### src/rtl/seq_pattern_gen.sv
// Serial bit-pattern transmitter: latches a pattern of up to MAX_LEN bits and shifts
// it out MSB-first, repeated reps+1 times with gap idle cycles between emissions.
module seq_pattern_gen #(
    parameter int MAX_LEN = 16,
    parameter int LEN_W   = 5,
    parameter int CNT_W   = 8,
    parameter int GAP_W   = 4
) (
    input  logic               clk,
    input  logic               rst,
    input  logic               start,
    input  logic               abort,
    input  logic [MAX_LEN-1:0] pattern,
    input  logic [LEN_W-1:0]   len,
    input  logic [CNT_W-1:0]   reps,
    input  logic [GAP_W-1:0]   gap,
    output logic               aout,
    output logic               aout_vld,
    output logic               busy,
    output logic               done,
    output logic [1:0]         dbg_state_o
);

    localparam logic [1:0] ST_IDLE  = 2'd0;
    localparam logic [1:0] ST_SHIFT = 2'd1;
    localparam logic [1:0] ST_GAP   = 2'd2;
    localparam logic [1:0] ST_FIN   = 2'd3;

    localparam logic [LEN_W-1:0] MAX_LEN_L = LEN_W'(MAX_LEN);
    localparam logic [LEN_W-1:0] LEN_ONE   = LEN_W'(1);
    localparam logic [CNT_W-1:0] CNT_ONE   = CNT_W'(1);
    localparam logic [GAP_W-1:0] GAP_ONE   = GAP_W'(1);

    logic [1:0]         state_q, state_d;
    logic [MAX_LEN-1:0] pat_q, pat_d;
    logic [LEN_W-1:0]   len_q, len_d;
    logic [CNT_W-1:0]   rep_q, rep_d;
    logic [GAP_W-1:0]   gap_q, gap_d;
    logic [LEN_W-1:0]   bit_q, bit_d;
    logic [GAP_W-1:0]   gcnt_q, gcnt_d;
    logic               aout_q, aout_d;
    logic               vld_q, vld_d;
    logic               busy_q, busy_d;
    logic               done_q, done_d;
    logic [LEN_W-1:0]   len_clamp;

    // Shift-based select keeps the index width independent of the pattern width.
    function automatic logic pick_bit(input logic [MAX_LEN-1:0] p, input logic [LEN_W-1:0] idx);
        logic [MAX_LEN-1:0] s;
        s = p >> idx;
        return s[0];
    endfunction

    assign len_clamp = (len > MAX_LEN_L) ? MAX_LEN_L : len;

    always_comb begin
        state_d = state_q;
        pat_d   = pat_q;
        len_d   = len_q;
        rep_d   = rep_q;
        gap_d   = gap_q;
        bit_d   = bit_q;
        gcnt_d  = gcnt_q;
        aout_d  = 1'b0;
        vld_d   = 1'b0;
        busy_d  = 1'b0;
        done_d  = 1'b0;

        if (abort) begin
            state_d = ST_IDLE;
        end else begin
            case (state_q)
                ST_IDLE, ST_FIN: begin
                    state_d = ST_IDLE;
                    if (start) begin
                        pat_d = pattern;
                        len_d = len_clamp;
                        rep_d = reps;
                        gap_d = gap;
                        if (len_clamp == '0) begin
                            state_d = ST_FIN;
                            done_d  = 1'b1;
                        end else begin
                            state_d = ST_SHIFT;
                            bit_d   = len_clamp - LEN_ONE;
                            aout_d  = pick_bit(pattern, len_clamp - LEN_ONE);
                            vld_d   = 1'b1;
                            busy_d  = 1'b1;
                        end
                    end
                end
                ST_SHIFT: begin
                    if (bit_q != '0) begin
                        bit_d  = bit_q - LEN_ONE;
                        aout_d = pick_bit(pat_q, bit_q - LEN_ONE);
                        vld_d  = 1'b1;
                        busy_d = 1'b1;
                    end else if (rep_q == '0) begin
                        state_d = ST_FIN;
                        done_d  = 1'b1;
                    end else begin
                        rep_d  = rep_q - CNT_ONE;
                        busy_d = 1'b1;
                        if (gap_q == '0) begin
                            bit_d  = len_q - LEN_ONE;
                            aout_d = pick_bit(pat_q, len_q - LEN_ONE);
                            vld_d  = 1'b1;
                        end else begin
                            state_d = ST_GAP;
                            gcnt_d  = gap_q - GAP_ONE;
                        end
                    end
                end
                ST_GAP: begin
                    busy_d = 1'b1;
                    if (gcnt_q == '0) begin
                        state_d = ST_SHIFT;
                        bit_d   = len_q - LEN_ONE;
                        aout_d  = pick_bit(pat_q, len_q - LEN_ONE);
                        vld_d   = 1'b1;
                    end else begin
                        gcnt_d = gcnt_q - GAP_ONE;
                    end
                end
                default: state_d = ST_IDLE;
            endcase
        end
    end

    always_ff @(posedge clk or posedge rst) begin
        if (rst) begin
            state_q <= ST_IDLE;
            pat_q   <= '0;
            len_q   <= '0;
            rep_q   <= '0;
            gap_q   <= '0;
            bit_q   <= '0;
            gcnt_q  <= '0;
            aout_q  <= 1'b0;
            vld_q   <= 1'b0;
            busy_q  <= 1'b0;
            done_q  <= 1'b0;
        end else begin
            state_q <= state_d;
            pat_q   <= pat_d;
            len_q   <= len_d;
            rep_q   <= rep_d;
            gap_q   <= gap_d;
            bit_q   <= bit_d;
            gcnt_q  <= gcnt_d;
            aout_q  <= aout_d;
            vld_q   <= vld_d;
            busy_q  <= busy_d;
            done_q  <= done_d;
        end
    end

    assign aout        = aout_q;
    assign aout_vld    = vld_q;
    assign busy        = busy_q;
    assign done        = done_q;
    assign dbg_state_o = state_q;

endmodule

### config.mk
export PLATFORM = asap7
export DESIGN_NAME = seq_pattern_gen
export DESIGN_NICKNAME = d
export VERILOG_FILES = /design/src/rtl/seq_pattern_gen.sv
export SDC_FILE = /design/constraint.sdc
export NUM_CORES = 1
export LEC_CHECK = 0
export BUFFER_PORTS_ARGS = -buffer_cell BUFx3_ASAP7_75t_R
export CAP_MARGIN = 40
export CORE_MARGIN = 1
export CORE_UTILIZATION = 32
export CORNER = BC
export CTS_BUF_LIST = BUFx4_ASAP7_75t_R BUFx8_ASAP7_75t_R BUFx16f_ASAP7_75t_R
export DETAILED_ROUTE_END_ITERATION = 8
export HOLD_SLACK_MARGIN = 12.0
export PLACE_DENSITY = 0.62
export SLEW_MARGIN = 25
export SYNTH_ARGS = -nofsm -noshare
export SYNTH_HDL_FRONTEND = slang
export SYNTH_SLANG_ARGS = --single-unit
### constraint.sdc
# times in ps, capacitances in fF
create_clock -name clk -period 550 [get_ports clk]
set_input_delay 0 -clock clk [delete_from_list [all_inputs] [get_ports clk]]
set_output_delay 0 -clock clk [all_outputs]
set_load 10 [all_outputs]
==> results.md, run 1 <==
* Status: finished clean
* GRT overflow at 0
* Min cycle time layout at 278 ps
* CTS Buffer Depth at 2
* Fin. max-slew vios at 0
* Clk slew on worst S/H paths at 21 ps
* H-tree depth at 2
* CP cell instances: XNOR2x2 -> NAND2x1 -> OR2x2 -> OA21x2 -> BUFx2
* Most common cell after layout, fill and taps aside: BUFx2
* Hpwl dp at 843 µm
* Pwr dens at 14200 nW/µm²
* Row count at 46
* Post-route cell area at 67.5 µm²
* Slew HR at 0.583
* Final setup fails at 0
* Layout fillers at 788
* Num CTS Buffers at 5
* Setup bufs post-CTS at 0
* Gpl congestion at 0.556
* Ys flop type: DFFASRHQNx1
* Die height at 14.6 µm
* Post-CTS sizing at 0
* Final wirelength at 1210 µm
* Pin count of the biggest net entering global routing at 49
* Drt first pass iters at 4
* Peak Freq at 3600 MHz
* Drc violations at 0
* Share of layout cells above drive strength 1 at 0.491
* Reg2reg start: dbg_state_o[0]
* Routed wl M4 at 93 µm
* Crit path launch: dbg_state_o[0]
* Reg-to-reg slack, setup at 272 ps
* # diodes at 0
* Core area at 156 µm²
* Hold Path Depth at 7
* Post-Syn Area at 50.5 µm²
* GRT Total Usage at 0.0691
* P_leak at 36.3 nW
* Syn Inst Count at 376
* Layout area overhead at 33.7%
* Sw power at 0.391 mW
* Critical Path RT at 582 ps
* Clock root cell: BUFx4
* Min-Delay Endpoint: rep_q[5]
* Setup repair after global routing missed its margin: no
* Via count at 4333
* Top cells by area, synth: DFFASRHQNx1 (36%), OA21x2 (8.3%), NAND2x1 (6.2%)
* Yosys reg bits at 48
* Clk sink count at 48
* Ys async rst share at 1.00
* Area post-placement at 57.2 µm²
* DR iter-0 viols at 116
* Crit Path Category: reg2reg
* Clock share of power at 0.075
* Die Span X at 14.6 µm
* Average cell area after synthesis at 0.134 µm²
* Combinational share of power at 0.589
* Slew @ Worst Pin at 133 ps
* Cell family with most CP delay: simple AND/OR/NAND/NOR gates
* # port buffers at 42
* Reg power frac at 0.336
* Power Internal at 0.567 mW
* CP arrival at 310 ps
* Commonest cells after routing, fill and taps aside: BUFx2 (131), DFFASRHQNx1 (48), TIEHIx1 (48)
* Max-Cap Viols at 0
* Worst-Skew Late Latency at 44 ps
* CP Buf/Inv Count at 1
* Warnings, synthesis at 1
* Area of the die at 212 µm²
* WL M2 at 456 µm
* Max Clock Skew at 3.17 ps
* Min-delay worst type: in2reg
* Seq/Total Area, Yosys at 0.360
* Vias in the first global route at 4102
* Dominant cell type by area after synthesis: DFFASRHQNx1
* Worst-path cell with the longest stage delay: DFFASRHQNx1
* First-pass GRT wire length at 1920 µm
* Worst setup EP type: flop
* Vias per cell at 6.43
* Tcrit/Tclk final at 0.505
* Crit-path max FO at 38
* R2r endpoint: pat_q[3]
* Final hold violations at 0
* Post-DRT Antenna Nets at 0
* Final TNS setup at 0 ps
* Design Power at 0.958 mW
* Worst hold path startpoint: reps[5]
* Worst r2r path cells at 5
* VDD IR-drop max at 0.00250 V
* CTS Hold Buffers Added at 111
* Post-synth top area share at 0.360
* M3 wire len at 620 µm
* Startpoint types: flop
* Drt wl/cell at 1.79 µm
* Crit path largest cell delay at 77 ps
* Yosys cell types at 43
* Hold slack at 12.7 ps
* I/O Pins at 43
* Switching part of the total at 0.409
* Initial Util at 0.324
* Net count, final at 618
* TritonCTS clock tree: built
layer usage:
layer	GRT usage	vias to the layer above	part of all wire
M7	0	-	0
M6	0	0	0
M5	0.0157	0	0.030
M4	0.0139	30	0.077
M3	0.147	222	0.51
M2	0.157	2381	0.38
M1	-	1700	-
synthesized netlist by cell type, types with 2 or more instances:
cell type and instances:
AND2x2 15, AND3x1 22, AND4x1 16, AO21x1 25, AO21x2 2, AO221x1 5
AO22x1 5, AO32x1 3, AOI21x1 10, AOI22x1 2, BUFx2 19, BUFx3 3
DFFASRHQNx1 48, INVx1 30, INVx2 2, NAND2x1 36, NOR2x1 6, NOR3x1 3
OA211x2 13, OA21x2 41, OAI21x1 4, OAI22x1 5, OR2x2 6, OR3x1 20
OR4x1 4, OR5x1 2, XNOR2x2 10, XOR2x2 4
state kept, by name, indices dropped and copies added, names as in the netlist:
name and flops:
bit_q 5, dbg_state_o 2, rep_q 8, aout_vld 1
gap_q 4, busy 1, aout 1, done 1
gcnt_q 4, len_q 5, pat_q 16
tightest hold or removal path, cell delays in order:
cell and delay, ps:
BUFx2 11, BUFx3 11, BUFx2 12, AOI22x1 6
BUFx2 13, OAI22x1 5, BUFx2 12
final cells by class:
| class | count | area [µm²] | share of cell area |
|---|---|---|---|
| Tap cell | 92 | 2.68 | 0.0397 |
| Tie cell | 48 | 2.10 | 0.0311 |
| Clock inverter | 2 | 0.131 | 0.00194 |
| Inverter | 33 | 1.50 | 0.0223 |
| Clock buffer | 6 | 0.612 | 0.00907 |
| Timing Repair Buffer | 174 | 13.3 | 0.197 |
| Multi-Input combinational cell | 271 | 29.0 | 0.429 |
| Sequential cell | 48 | 18.2 | 0.270 |
power by group through the flow:
stage               clock (mW)  sequential, mW  combinational (mW)
floorplan                    0           0.282               0.496
global placement             0           0.325               0.498
detailed placement           0           0.326               0.503
CTS                     0.0735           0.322               0.558
global route            0.0772           0.328               0.587
finish                  0.0722           0.322               0.564
how the worst max path moves through the flow:
stage / endpoint / slack (ps) / cells past startpoint
after floorplan: gcnt_q[2] / 334 / 6
after global placement: bit_q[0] / 283 / 6
after detailed placement: bit_q[0] / 277 / 6
after CTS: bit_q[0] / 274 / 6
after global routing: bit_q[0] / 263 / 6
final: pat_q[3] / 272 / 5
cells by family after synthesis:
logic type             share of synthesized area
XOR/XNOR                                  0.0445
AO/OA/AOI/OAI                              0.269
other                                   0.000866
AND/OR/NAND/NOR                            0.260
flip-flops                                 0.360
buffers and inverters                     0.0653
through the flow:
| step | setup slack [ps] | instances | utilization |
|---|---|---|---|
| after floorplan | 334 | 423 | - |
| after CTS | 274 | 654 | 0.424 |
| after detailed placement | 277 | 535 | 0.368 |
| after global placement | 283 | 535 | 0.368 |
| final | 272 | 674 | 0.434 |
| after global routing | 263 | 674 | 0.434 |
No activity file was read; power rests on OpenSTA's default activity.
==> run 2, diff against run 1 <==
--- a/config.mk
+++ b/config.mk
@@ -13,7 +13,7 @@
 export CTS_BUF_LIST = BUFx4_ASAP7_75t_R BUFx8_ASAP7_75t_R BUFx16f_ASAP7_75t_R
 export DETAILED_ROUTE_END_ITERATION = 8
 export HOLD_SLACK_MARGIN = 12.0
-export PLACE_DENSITY = 0.62
+export PLACE_DENSITY = 0.63
 export SLEW_MARGIN = 25
 export SYNTH_ARGS = -nofsm -noshare
 export SYNTH_HDL_FRONTEND = slang
==> constraint.sdc (replaced) <==
# times in ps, capacitances in fF
create_clock -name clk -period 230 [get_ports clk]
set_input_delay 0 -clock clk [delete_from_list [all_inputs] [get_ports clk]]
set_output_delay 0 -clock clk [all_outputs]
set_load 10 [all_outputs]
==> run 2 against run 1 <==
Die area unchanged. Global-route usage grew 0.24 points. Via count is 4.8% higher. Power up 150%. First-iteration DRC count increased by 28%. Core utilization is 1.4 points higher. Sequential power is 120% higher. Critical path depth grew 2. Final cell count rose by 3.3%. Cell area rose by 3.2%. Clock power is 130% higher. Register-to-register slack got worse by 270 ps. Highest routed layer unchanged.
==> results.md, run 2 (synthesis gave the netlist of run 1 again) <==
* Min-delay worst type: in2reg (unchanged)
* Worst setup margin at 5.07 ps (was 272 ps)
* Drc violations at 0 (unchanged)
* Gpl congestion at 0.572 (was 0.556)
* Final wirelength at 1230 µm (was 1210 µm)
* Final setup fails at 0 (unchanged)
* CP arrival at 256 ps (was 310 ps)
* Row count at 46 (unchanged)
* Vias in the first global route at 4208 (was 4102)
* Die height at 14.6 µm (unchanged)
* Num CTS Buffers at 5 (unchanged)
* Peak Freq at 4450 MHz (was 3600 MHz)
* # diodes at 0 (unchanged)
* VDD IR-drop max at 0.00646 V (was 0.00250 V)
* Pwr dens at 34100 nW/µm² (was 14200 nW/µm²)
* DR iter-0 viols at 148 (was 116)
* Initial Util at 0.324 (unchanged)
* Fin. max-slew vios at 0 (unchanged)
* P_leak at 38.6 nW (was 36.3 nW)
* Final hold violations at 0 (unchanged)
* Crit-path max FO at 8 (was 38)
* Min cycle time layout at 225 ps (was 278 ps)
* Clock root cell: BUFx4 (unchanged)
* Layout fillers at 765 (was 788)
* Drt first pass iters at 4 (unchanged)
* GRT Total Usage at 0.0714 (was 0.0691)
* Worst-Skew Late Latency at 46 ps (was 44 ps)
* Share of layout cells above drive strength 1 at 0.510 (was 0.491)
* H-tree depth at 2 (unchanged)
* Clk slew on worst S/H paths at 21 ps (about the same)
* Max Clock Skew at 3.65 ps (was 3.17 ps)
* Startpoint types: flop (unchanged)
* Commonest cells after routing, fill and taps aside: BUFx2 (131), BUFx3 (63), DFFASRHQNx1 (48), TIEHIx1 (48), OA21x2 (41) (was BUFx2 (131), DFFASRHQNx1 (48), TIEHIx1 (48))
* Crit Path Category: reg2reg (unchanged)
* Hpwl dp at 876 µm (was 843 µm)
* Setup repair after global routing missed its margin: no (unchanged)
* Layout area overhead at 37.9% (was 33.7%)
* GRT overflow at 0 (unchanged)
* Placed cells at 557 (was 535)
* Vias per cell at 6.52 (was 6.43)
* Area of the die at 212 µm² (unchanged)
* Post-Layout Cell Count at 696 (was 674)
* Slew @ Worst Pin at 136 ps (was 133 ps)
* Critical Path RT at 261 ps (was 582 ps)
* Die Span X at 14.6 µm (unchanged)
* Final TNS setup at 0 ps (unchanged)
* Drt wl/cell at 1.77 µm (was 1.79 µm)
* CTS Buffer Depth at 2 (unchanged)
* Core area at 156 µm² (unchanged)
* Tcrit/Tclk final at 0.978 (was 0.505)
* Max-Cap Viols at 0 (unchanged)
* Place WS at 19.0 ps (was 277 ps)
* Top Registers: pat_q (16), rep_q (8) (unchanged)
* Clk sink count at 48 (unchanged)
* Pin count of the biggest net entering global routing at 29 (was 49)
* TritonCTS clock tree: built (unchanged)
* # port buffers at 42 (unchanged)
* First-pass GRT wire length at 1980 µm (was 1920 µm)
* Design Power at 2.37 mW (was 0.958 mW)
* Worst setup EP type: flop (unchanged)
* Via count at 4541 (was 4333)
* Post-DRT Antenna Nets at 0 (unchanged)
* Status: finished clean (unchanged)
* Number of flip-flops in the largest register at 16 (unchanged)
* Most common cell after layout, fill and taps aside: BUFx2 (unchanged)
* I/O Pins at 43 (unchanged)
* Net count, final at 641 (was 618)
* Biggest register: pat_q (unchanged)
* Slew HR at 0.575 (was 0.583)
## run 2: changes by cell type in the layout (fill, tap and decap cells not counted)
cell	before	now
BUFx3	43	63
BUFx6f	0	3
INVx2	3	2
## run 2: path summary, 6_finish.rpt
path,slack [ps],to,depth (start not counted),start
worst max-delay path,5,rep_q[1],7,dbg_state_o[1]
worst min-delay path,13,pat_q[6],4,start
worst max register to register,5,rep_q[1],7,dbg_state_o[1]
min in group asynchronous,21,pat_q[2],5,rst
worst min register to register,45,gcnt_q[2],1,gcnt_q[2]
max in group asynchronous,145,gcnt_q[3],6,rst
## run 2: routing by layer
metal / up-vias / routed length [µm] / global-route usage
M5: 0 / 39 / 0.0198
M7: - / 0 / 0
M4: 37 / 102 / 0.0143
M1: 1745 / - / -
M2: 2481 / 458 / 0.162
M3: 278 / 630 / 0.149
M6: 0 / 0 / 0
## run 2: metrics by stage
step / hold WS, ps / utilization / cell area, µm²
2_1_floorplan: 1.02 / - / 52.5
3_3_place_gp: 13.4 / 0.381 / 59.3
3_5_place_dp: 13.7 / 0.381 / 59.3
4_1_cts: 1.94 / 0.439 / 68.3
5_1_grt: 13.2 / 0.447 / 69.6
6_report: 13.1 / 0.447 / 69.6
## run 2: worst max-delay path: stages (launching register included)
cell and delay, ps:
DFFASRHQNx1 57, XNOR2x2 36, AOI21x1 11, OA211x2 36
AND2x2 27, OA21x2 17, OAI22x1 10, BUFx2 16
## run 2: cell type report
| class | instances | area [µm²] | area share |
|---|---|---|---|
| multi-input combinational | 271 | 29.0 | 0.416 |
| sequential | 48 | 18.2 | 0.261 |
| timing repair buffer | 197 | 15.5 | 0.223 |
| tap | 92 | 2.68 | 0.0385 |
| tie | 48 | 2.10 | 0.0302 |
| inverter | 33 | 1.52 | 0.0218 |
| clock buffer | 6 | 0.612 | 0.00880 |
| clock inverter | 1 | 0.0583 | 0.000838 |
## run 2: power by group
part           internal (mW)  total (mW)  leakage, nW  switching (mW)
clock                 0.0642       0.165        0.489           0.100
sequential             0.528       0.696         5.67           0.168
combinational          0.828        1.51         32.4           0.683
## run 2: timing repair
action | 4_1_cts | 5_1_grt
setup buffers | 0 | 1
hold endpoints to repair | 63 | 17
gates resized for setup | 0 | 1
endpoints found under the setup margin | 0 | 3
hold buffers | 114 | 17
==> run 3, diff against run 2 <==
--- a/config.mk
+++ b/config.mk
@@ -14,6 +14,7 @@
 export DETAILED_ROUTE_END_ITERATION = 8
 export HOLD_SLACK_MARGIN = 12.0
 export PLACE_DENSITY = 0.63
+export REMOVE_ABC_BUFFERS = 1
 export SLEW_MARGIN = 25
 export SYNTH_ARGS = -nofsm -noshare
 export SYNTH_HDL_FRONTEND = slang
==> run 3 against run 2 <==
Power up 1.6%. Count of clock-buffer cells in the layout unchanged. Critical endpoint is now rep_q[5]. Worst setup slack better by 0.96 ps.
==> results.md, run 3 (synthesis gave the netlist of run 1 again) <==
* Max-Cap Viols at 0 (unchanged)
* I/O Pins at 43 (unchanged)
* Placed cells at 556 (was 557)
* CP arrival at 256 ps (about the same)
* Worst setup margin at 6.03 ps (was 5.07 ps)
* Slew @ Worst Pin at 74.7 ps (was 136 ps)
* Clk slew on worst S/H paths at 21 ps (about the same)
* Pwr dens at 34200 nW/µm² (was 34100 nW/µm²)
* Layout area overhead at 39.4% (was 37.9%)
* GRT overflow at 0 (unchanged)
* Setup repair after global routing missed its margin: no (unchanged)
* Final wirelength at 1250 µm (was 1230 µm)
* P_leak at 39.1 nW (was 38.6 nW)
* TritonCTS clock tree: built (unchanged)
* Post-route cell area at 70.4 µm² (was 69.6 µm²)
* Drt first pass iters at 4 (unchanged)
* Post-Layout Cell Count at 705 (was 696)
* Via count at 4591 (was 4541)
* Hold Path Depth at 6 (was 4)
* Min-Delay Endpoint: gap_q[3] (was pat_q[6])
* Status: finished clean (unchanged)
* GRT Total Usage at 0.0727 (was 0.0714)
* Post-CTS sizing at 0 (unchanged)
* Number of flip-flops in the largest register at 16 (unchanged)
* Die Span X at 14.6 µm (unchanged)
* Top Registers: pat_q (16), rep_q (8) (unchanged)
* Net count, final at 649 (was 641)
* Place WS at 13.2 ps (was 19.0 ps)
* Hpwl dp at 868 µm (was 876 µm)
* Crit Path Category: reg2reg (unchanged)
* First-pass GRT wire length at 2000 µm (was 1980 µm)
* Fin. max-slew vios at 0 (unchanged)
* Most common cell after layout, fill and taps aside: BUFx2 (unchanged)
* Final hold violations at 0 (unchanged)
* Peak Freq at 4460 MHz (was 4450 MHz)
* Reg2reg start: bit_q[0] (was dbg_state_o[1])
* Area of the die at 212 µm² (unchanged)
* Worst hold path startpoint: gap[3] (was start)
* VDD IR-drop max at 0.00737 V (was 0.00646 V)
* Share of layout cells above drive strength 1 at 0.517 (was 0.510)
* Vias per cell at 6.51 (was 6.52)
* # port buffers at 42 (unchanged)
* DR iter-0 viols at 114 (was 148)
* Crit-path max FO at 7 (was 8)
* # diodes at 0 (unchanged)
* Reg-to-reg slack, setup at 6 ps (was 5 ps)
* Worst setup EP type: flop (unchanged)
* Worst r2r path cells at 7 (unchanged)
* Initial Util at 0.324 (unchanged)
* Post-DRT Antenna Nets at 0 (unchanged)
* Design Power at 2.41 mW (was 2.37 mW)
* Startpoint types: flop (unchanged)
* M3 wire len at 618 µm (was 630 µm)
* H-tree depth at 2 (unchanged)
* Commonest cells after routing, fill and taps aside: BUFx2 (140), BUFx3 (61), DFFASRHQNx1 (48), TIEHIx1 (48), OA21x2 (41) (was BUFx2 (131), BUFx3 (63), DFFASRHQNx1 (48), TIEHIx1 (48), OA21x2 (41))
* Min-delay worst type: in2reg (unchanged)
* Critical Path RT at 262 ps (was 261 ps)
* Worst-Skew Late Latency at 45 ps (was 46 ps)
* Max Clock Skew at 2.87 ps (was 3.65 ps)
* Row count at 46 (unchanged)
* Final core occ at 0.452 (was 0.447)
* Gpl congestion at 0.567 (was 0.572)
* Drc violations at 0 (unchanged)
* Biggest register: pat_q (unchanged)
* Tcrit/Tclk final at 0.974 (was 0.978)
* Final setup fails at 0 (unchanged)
* Pin count of the biggest net entering global routing at 35 (was 29)
* Min cycle time layout at 224 ps (was 225 ps)
* CTS Buffer Depth at 2 (unchanged)
* Die height at 14.6 µm (unchanged)
* Clk sink count at 48 (unchanged)
* Num CTS Buffers at 5 (unchanged)
* Slew HR at 0.767 (was 0.575)
* R2r endpoint: rep_q[5] (was rep_q[1])
* WL M2 at 477 µm (was 458 µm)
* Clock root cell: BUFx4 (unchanged)
* Vias in the first global route at 4233 (was 4208)
* Area post-placement at 59.3 µm² (about the same)
* Routed wl M4 at 108 µm (was 102 µm)
* Drt wl/cell at 1.77 µm (about the same)
* Core area at 156 µm² (unchanged)
==> run 3: how the worst max path moves through the flow <==
stage                              start        to  slack, ps  cells past startpoint
after global placement    dbg_state_o[0]  bit_q[0]         14                      6
after global routing            bit_q[0]  rep_q[1]        0.7                      7
after CTS                 dbg_state_o[0]  rep_q[1]          3                      7
after floorplan           dbg_state_o[0]  bit_q[1]        -42                      6
after detailed placement  dbg_state_o[0]  bit_q[1]         13                      6
final                           bit_q[0]  rep_q[5]          6                      7
==> run 3: routing by layer <==
metal / up-vias / GRT usage / share of wire
M1: 1762 / - / -
M2: 2515 / 0.167 / 0.38
M3: 273 / 0.149 / 0.50
M4: 41 / 0.0169 / 0.087
M5: 0 / 0.0202 / 0.034
M6: 0 / 0 / 0
M7: - / 0 / 0
==> run 3: critical path: stages (launching register included) <==
cell and delay [ps]:
DFFASRHQNx1 60, AND5x2 28, BUFx3 19, OA211x2 32, AND2x2 27, OA21x2 17
OAI22x1 10, BUFx2 16
==> run 3: power breakdown <==
group          total (mW)  internal, mW  switching (mW)
combinational        1.52         0.845           0.675
clock               0.182        0.0749           0.107
sequential          0.706         0.527           0.179
==> run 3: area by class of cell <==
cell class / instances / area (µm²)
clock buffers: 6 / 0.685
clock inverters: 2 / 0.117
fillers: 794 / 85.2
inverters: 33 / 1.50
multi-input cells: 271 / 29.0
flip-flops and latches: 48 / 18.2
well taps: 92 / 2.68
tie cells: 48 / 2.10
repair buffers: 205 / 16.1
==> run 3: per-stage QoR <==
stage / hold slack [ps] / setup TNS, ps
finish: 13.9 / 0
global route: 13.0 / 0
CTS: -16.4 / 0
detailed placement: 13.6 / 0
global placement: 13.5 / 0
floorplan: -5.97 / -487
==> run 3: what timing repair did <==
item | CTS | global route
setup buffers | 0 | 1
hold buffers | 114 | 26
hold endpoints to repair | 91 | 26
endpoints found under the setup margin | 0 | 3
